File: src/rtl/game_display_if.sv
// Bundle between the reaction game FSM (master) and the seven-segment display driver (slave).
interface game_display_if;
    logic [3:0] counter;
    logic [1:0] state_in;
    logic       led0;
    logic       led1;
    logic       led2;
    logic       led3;
    logic       led4;
    logic [6:0] seg;
    logic [3:0] an;
    logic       dp;

    modport master (
        output counter, state_in, led0, led1, led2, led3, led4,
        input  seg, an, dp
    );

    modport slave (
        input  counter, state_in, led0, led1, led2, led3, led4,
        output seg, an, dp
    );
endinterface

File: src/rtl/game_display.sv
// Multiplexed 4-digit seven-segment driver for the reaction game: shows value, lives and status,
// freezes the stopped value and blinks the whole display when the game has ended.
module game_display #(
    parameter int REFRESH_DIV = 50000,
    parameter int BLINK_DIV   = 12500000
) (
    input  logic          clk,
    input  logic          rst,
    game_display_if.slave io_disp
);

    localparam int RW = (REFRESH_DIV > 2) ? $clog2(REFRESH_DIV) : 1;
    localparam int BW = (BLINK_DIV > 2) ? $clog2(BLINK_DIV) : 1;
    localparam logic [RW-1:0] REFRESH_MAX = RW'(REFRESH_DIV - 1);
    localparam logic [BW-1:0] BLINK_MAX   = BW'(BLINK_DIV - 1);

    localparam logic [1:0] ST_COUNT = 2'd0;
    localparam logic [1:0] ST_STOP  = 2'd1;
    localparam logic [1:0] ST_WIN   = 2'd2;
    localparam logic [1:0] ST_LOSE  = 2'd3;

    logic [RW-1:0] r_refresh_cnt;
    logic [1:0]    r_digit_idx;
    logic [BW-1:0] r_blink_cnt;
    logic          r_blink_on;
    logic [3:0]    r_held;
    logic [6:0]    r_seg;
    logic [3:0]    r_an;
    logic          r_dp;

    logic [3:0]    w_shown;
    logic [2:0]    w_lives;
    logic          w_blink_active;
    logic [6:0]    w_digit_seg;
    logic [3:0]    w_digit_an;
    logic          w_dp;

    function automatic logic [6:0] hexGlyph(input logic [3:0] v);
        logic [6:0] g;
        case (v)
            4'h0: g = 7'h40;
            4'h1: g = 7'h79;
            4'h2: g = 7'h24;
            4'h3: g = 7'h30;
            4'h4: g = 7'h19;
            4'h5: g = 7'h12;
            4'h6: g = 7'h02;
            4'h7: g = 7'h78;
            4'h8: g = 7'h00;
            4'h9: g = 7'h10;
            4'hA: g = 7'h08;
            4'hB: g = 7'h03;
            4'hC: g = 7'h46;
            4'hD: g = 7'h21;
            4'hE: g = 7'h06;
            default: g = 7'h0E;
        endcase
        return g;
    endfunction

    always_comb begin
        w_shown        = (io_disp.state_in == ST_WIN || io_disp.state_in == ST_LOSE) ? r_held : io_disp.counter;
        w_lives        = {2'b00, io_disp.led0} + {2'b00, io_disp.led1} + {2'b00, io_disp.led2} + {2'b00, io_disp.led3};
        w_blink_active = (io_disp.state_in == ST_WIN) || (io_disp.state_in == ST_LOSE && io_disp.led4);
        w_dp           = !(r_digit_idx == 2'd3 && io_disp.state_in == ST_WIN);
        w_digit_seg    = 7'h7F;
        w_digit_an     = 4'b1111;
        case (r_digit_idx)
            2'd0: begin
                w_digit_seg = hexGlyph(w_shown);
                w_digit_an  = 4'b1110;
            end
            2'd1: begin
                w_digit_seg = hexGlyph({1'b0, w_lives});
                w_digit_an  = 4'b1101;
            end
            2'd2: begin
                w_digit_seg = 7'h7F;
                w_digit_an  = 4'b1011;
            end
            default: begin
                w_digit_an = 4'b0111;
                case (io_disp.state_in)
                    ST_COUNT: w_digit_seg = 7'h46;
                    ST_STOP:  w_digit_seg = 7'h3F;
                    ST_WIN:   w_digit_seg = 7'h0C;
                    default:  w_digit_seg = 7'h47;
                endcase
            end
        endcase
    end

    always_ff @(posedge clk or posedge rst) begin
        if (rst) begin
            r_refresh_cnt <= '0;
            r_digit_idx   <= 2'd0;
        end else if (r_refresh_cnt == REFRESH_MAX) begin
            r_refresh_cnt <= '0;
            r_digit_idx   <= r_digit_idx + 2'd1;
        end else begin
            r_refresh_cnt <= r_refresh_cnt + 1'b1;
        end
    end

    // Blink phase runs independently of the digit rotation and restarts visible when inactive.
    always_ff @(posedge clk or posedge rst) begin
        if (rst) begin
            r_blink_cnt <= '0;
            r_blink_on  <= 1'b1;
        end else if (!w_blink_active) begin
            r_blink_cnt <= '0;
            r_blink_on  <= 1'b1;
        end else if (r_blink_cnt == BLINK_MAX) begin
            r_blink_cnt <= '0;
            r_blink_on  <= ~r_blink_on;
        end else begin
            r_blink_cnt <= r_blink_cnt + 1'b1;
        end
    end

    always_ff @(posedge clk or posedge rst) begin
        if (rst) begin
            r_held <= 4'd0;
        end else if (io_disp.state_in == ST_STOP) begin
            r_held <= io_disp.counter;
        end
    end

    // Blanking only applies while blinking is active, so leaving the end state is visible on the next edge.
    always_ff @(posedge clk or posedge rst) begin
        if (rst) begin
            r_seg <= 7'h7F;
            r_an  <= 4'b1111;
            r_dp  <= 1'b1;
        end else begin
            r_seg <= w_digit_seg;
            r_an  <= (w_blink_active && !r_blink_on) ? 4'b1111 : w_digit_an;
            r_dp  <= w_dp;
        end
    end

    assign io_disp.seg = r_seg;
    assign io_disp.an  = r_an;
    assign io_disp.dp  = r_dp;

endmodule

File: src/flat_wrapper.sv
// flat-port wrapper written by rule: the top's interface ports become plain ports
module game_display_flat 
#(
    parameter int REFRESH_DIV = 50000,
    parameter int BLINK_DIV   = 12500000
)
  (clk, rst, io_disp_counter, io_disp_state_in, io_disp_led0, io_disp_led1, io_disp_led2, io_disp_led3, io_disp_led4, io_disp_seg, io_disp_an, io_disp_dp);
  game_display_if io_disp_i ();
  input  logic clk;
  input  logic rst;
  input wire logic [$bits(io_disp_i.counter)-1:0] io_disp_counter;
  input wire logic [$bits(io_disp_i.state_in)-1:0] io_disp_state_in;
  input wire logic [$bits(io_disp_i.led0)-1:0] io_disp_led0;
  input wire logic [$bits(io_disp_i.led1)-1:0] io_disp_led1;
  input wire logic [$bits(io_disp_i.led2)-1:0] io_disp_led2;
  input wire logic [$bits(io_disp_i.led3)-1:0] io_disp_led3;
  input wire logic [$bits(io_disp_i.led4)-1:0] io_disp_led4;
  output wire logic [$bits(io_disp_i.seg)-1:0] io_disp_seg;
  output wire logic [$bits(io_disp_i.an)-1:0] io_disp_an;
  output wire logic [$bits(io_disp_i.dp)-1:0] io_disp_dp;
  assign io_disp_i.counter = io_disp_counter;
  assign io_disp_i.state_in = io_disp_state_in;
  assign io_disp_i.led0 = io_disp_led0;
  assign io_disp_i.led1 = io_disp_led1;
  assign io_disp_i.led2 = io_disp_led2;
  assign io_disp_i.led3 = io_disp_led3;
  assign io_disp_i.led4 = io_disp_led4;
  assign io_disp_seg = io_disp_i.seg;
  assign io_disp_an = io_disp_i.an;
  assign io_disp_dp = io_disp_i.dp;
  game_display #(.REFRESH_DIV(REFRESH_DIV), .BLINK_DIV(BLINK_DIV)) u_core (.clk(clk), .rst(rst), .io_disp(io_disp_i));
endmodule
File: config.mk
export PLATFORM = asap7
export DESIGN_NAME = game_display_flat
export DESIGN_NICKNAME = d
export VERILOG_FILES = /design/src/rtl/game_display_if.sv /design/src/rtl/game_display.sv /design/src/flat_wrapper.sv
export SDC_FILE = /design/constraint.sdc
export NUM_CORES = 1
export LEC_CHECK = 0
export BUFFER_PORTS_ARGS = -buffer_cell BUFx4_ASAP7_75t_R
export CAP_MARGIN = 20
export CORE_ASPECT_RATIO = 0.9
export CORE_UTILIZATION = 50
export CORNER = TC
export CTS_CLUSTER_SIZE = 8
export DETAILED_ROUTE_END_ITERATION = 10
export PLACE_DENSITY = 0.7
export SLEW_MARGIN = 20
export SYNTH_ARGS = -nofsm -noshare
export SYNTH_HDL_FRONTEND = slang
export SYNTH_SLANG_ARGS = --single-unit
File: constraint.sdc
# times in ps, capacitances in fF
create_clock -name clk -period 340 [get_ports clk]
set_input_delay 0 -clock clk [delete_from_list [all_inputs] [get_ports clk]]
set_output_delay 0 -clock clk [all_outputs]
set_load 1 [all_outputs]
==> metrics.cfg <==
[outcome]
outcome = completed

[layout]
finish.utilization_pct = 62.6
seqCellArea_um2 = 22.4
fill_cells = 486
drive_above_1_share_pct = 33.4
area_delta_synth_final_pct = 21.7
antennaDiodeCount = 0
final_nets = 434
multiInputGateArea_um2 = 21.8

[yosys]
ys_seq_area_share_pct = 48.6
synth_area_um2 = 46.0
synth_cells = 306
synthDistinctLibCells = 29
ys.flop_type = DFFASRHQNx1
synthArstFlopShare_pct = 100
ys_warn_count = 1
syn_avg_cell_area_um2 = 0.150
ys_ff_latch = 59

[cts]
cts_hold_buf = 19
cts_max_path_buffers = 2
postCtsSetupBuffers = 0
htree_levels = 3
insertion_delay_ps = 63
clock-sinks = 59
cts_tree = built
ctsResizeCount = 0
cts_buffers = 9
clkTransAtPathRegs_ps = 32
clockRootBuffer = BUFx2

[setup_path]
r2r_start = u_core.r_blink_cnt[2]$_DFF_PP0_
crit_type = flip-flop to flip-flop
required_ps = 385
setup.worst_path.start = u_core.r_blink_cnt[2]$_DFF_PP0_
end_kind = flip-flop
cp_max_fo = 13
cp-start-kind = flip-flop
critical_path_arrival_ps = 368

[grt]
grt_max_degree = 34
overflow = 0
grt_usage_pct = 7.65
grt_pass1_vias = 2938
grt_pass1_wl_um = 1360

[place]
io_buffers = 24
globalplace.congestion = 0.537
hpwl_um = 560

[drt]
wl_per_cell_um = 1.58
routed_via_density = 6.40
drc_errors = 0
routed_wl_um = 775
final_antenna_net_count = 0
dr.pass1.iters = 3
num_vias = 3141
first_iter_violations = 89

[floorplanning]
row_count = 33
coreArea_um2 = 89.5
dieHeight_um = 11.1
die-area_um2 = 134
io_pins = 25
fp.dieW_um = 12.1
start_util_pct = 51.4

[timing]
period_minus_slack_ps = 323
fmax_mhz = 3100
tightest_slew_ps = 142
hold_violations = 0
rsz0062_at_grt = no
min_period_over_period_pct = 95.0
finalMaxSlewViolations = 0
setup_tns_ps = 0
finalSetupViolations = 0
skew_ps = 7.32
slew_headroom_pct = 55.7
hold_ws_ps = 6.29

[pwr]
p_seq_share_pct = 40.5
p_per_area_nw_per_um2 = 6250
combPwrFrac_pct = 21.1
power.leakage_uw = 0.0408
power_switching_uw = 115
power.internal_uw = 235
clockPowerShare_pct = 38.3
swShare_pct = 32.9
ir_drop_v = 0.00224

[min_path]
worstHoldPathType = input port to async pin

[run]
maxCapViolations = 0

-- metal layers --
layer,up-vias,wire length [µm],GRT usage (%)
M5,0,17,2.21
M2,1761,307,17.8
M7,-,0,0
M1,1225,-,-
M6,0,0,0
M3,137,401,15.3
M4,18,49,2.15
-- final timing paths --
check / end / slack (ps) / cells after the start
worst max-delay path: u_core.r_blink_cnt[19]$_DFF_PP0_ / 17 / 5
worst min register to register: u_core.r_blink_cnt[4]$_DFF_PP0_ / 69 / 2
max in group asynchronous: u_core.r_refresh_cnt[5]$_DFF_PP0_ / 219 / 5
worst max register to register: u_core.r_blink_cnt[19]$_DFF_PP0_ / 17 / 5
min in group clk: u_core.io_disp.seg[0]$_DFF_PP1_ / 8 / 4
worst min-delay path: u_core.r_digit_idx[0]$_DFFE_PP0P_ / 6 / 4
-- placed cells by master, fill, tap and decap left out, types with 9 or more instances in the layout --
master,count
OAI21x1,9
BUFx4,24
BUFx2,31
OA21x2,12
XNOR2x2,9
INVx1,25
OR4x1,11
XOR2x2,11
BUFx3,10
OR2x2,9
NOR2x1,10
TIEHIx1,59
AO21x1,18
NAND2x1,25
AND2x2,19
DFFASRHQNx1,59
AND3x1,29
OR3x1,20
-- cell families after synthesis --
| kind of cell | Yosys count | share of synthesized area (%) |
|---|---|---|
| xor gates and xnor gates | 20 | 6.97 |
| adders and majority gates | 2 | 0.729 |
| other | 1 | 0.0951 |
| AOI/OAI and AO/OA | 53 | 12.7 |
| buffers and inverters | 35 | 3.96 |
| and+or+nand+nor | 136 | 26.9 |
| DFF | 59 | 48.6 |
-- critical path, cell delays in order (launching register included) --
cell and delay [ps]:
DFFASRHQNx1 73, OR5x1 53, OR4x1 72, OR4x1 54, XOR2x2 36, AND2x2 19
-- area by class of cell --
cell class              count  area share [%]
flip-flops and latches     59            39.9
multi-input cells         211            38.9
repair buffers             54            8.54
tie cells                  59            4.61
well taps                  66            3.44
clock buffers              13            2.11
inverters                  26            2.06
clock inverters             3           0.442
-- Yosys cell counts (all sizes together), types with 6 or more instances --
cell	n	area (µm²)
AND2	19	1.66
AND3	29	2.54
AND4	6	0.612
AO21	18	1.57
BUF	9	0.685
DFFASRHQN	59	22.4
INV	26	1.14
NAND2	25	2.19
NOR2	10	0.875
OA21	12	1.22
OA211	6	0.700
OAI21	9	1.05
OR2	9	0.787
OR3	20	1.75
OR4	11	1.12
OR5	6	0.700
XNOR2	9	1.44
XOR2	11	1.76
-- sequential cells by signal (all words and copies together), names as in the netlist --
register	cells
u_core.io_disp.an	4
u_core.io_disp.dp	1
u_core.io_disp.seg	7
u_core.r_blink_cnt	24
u_core.r_blink_on	1
u_core.r_digit_idx	2
u_core.r_held	4
u_core.r_refresh_cnt	16
-- power by group through the flow --
| stage | clock network [µW] | registers (µW) | logic [µW] |
|---|---|---|---|
| CTS | 135 | 142 | 73.5 |
| detailed placement | 0 | 146 | 68.7 |
| global route | 143 | 142 | 78.1 |
| global placement | 0 | 146 | 68.4 |
| finish | 134 | 142 | 74.0 |
| floorplan | 0 | 146 | 51.5 |
-- per-stage QoR --
step | power [µW] | cell area [µm²] | instances | worst slack [ps]
after floorplan | 198 | 48.6 | 364 | 18.4
after global placement | 215 | 53.1 | 455 | 24.9
after detailed placement | 215 | 53.1 | 455 | 23.5
after CTS | 351 | 55.9 | 490 | 17.7
after global routing | 363 | 56.0 | 491 | 10.9
final | 350 | 56.0 | 491 | 17.2
(Power assumes the default switching activity.)
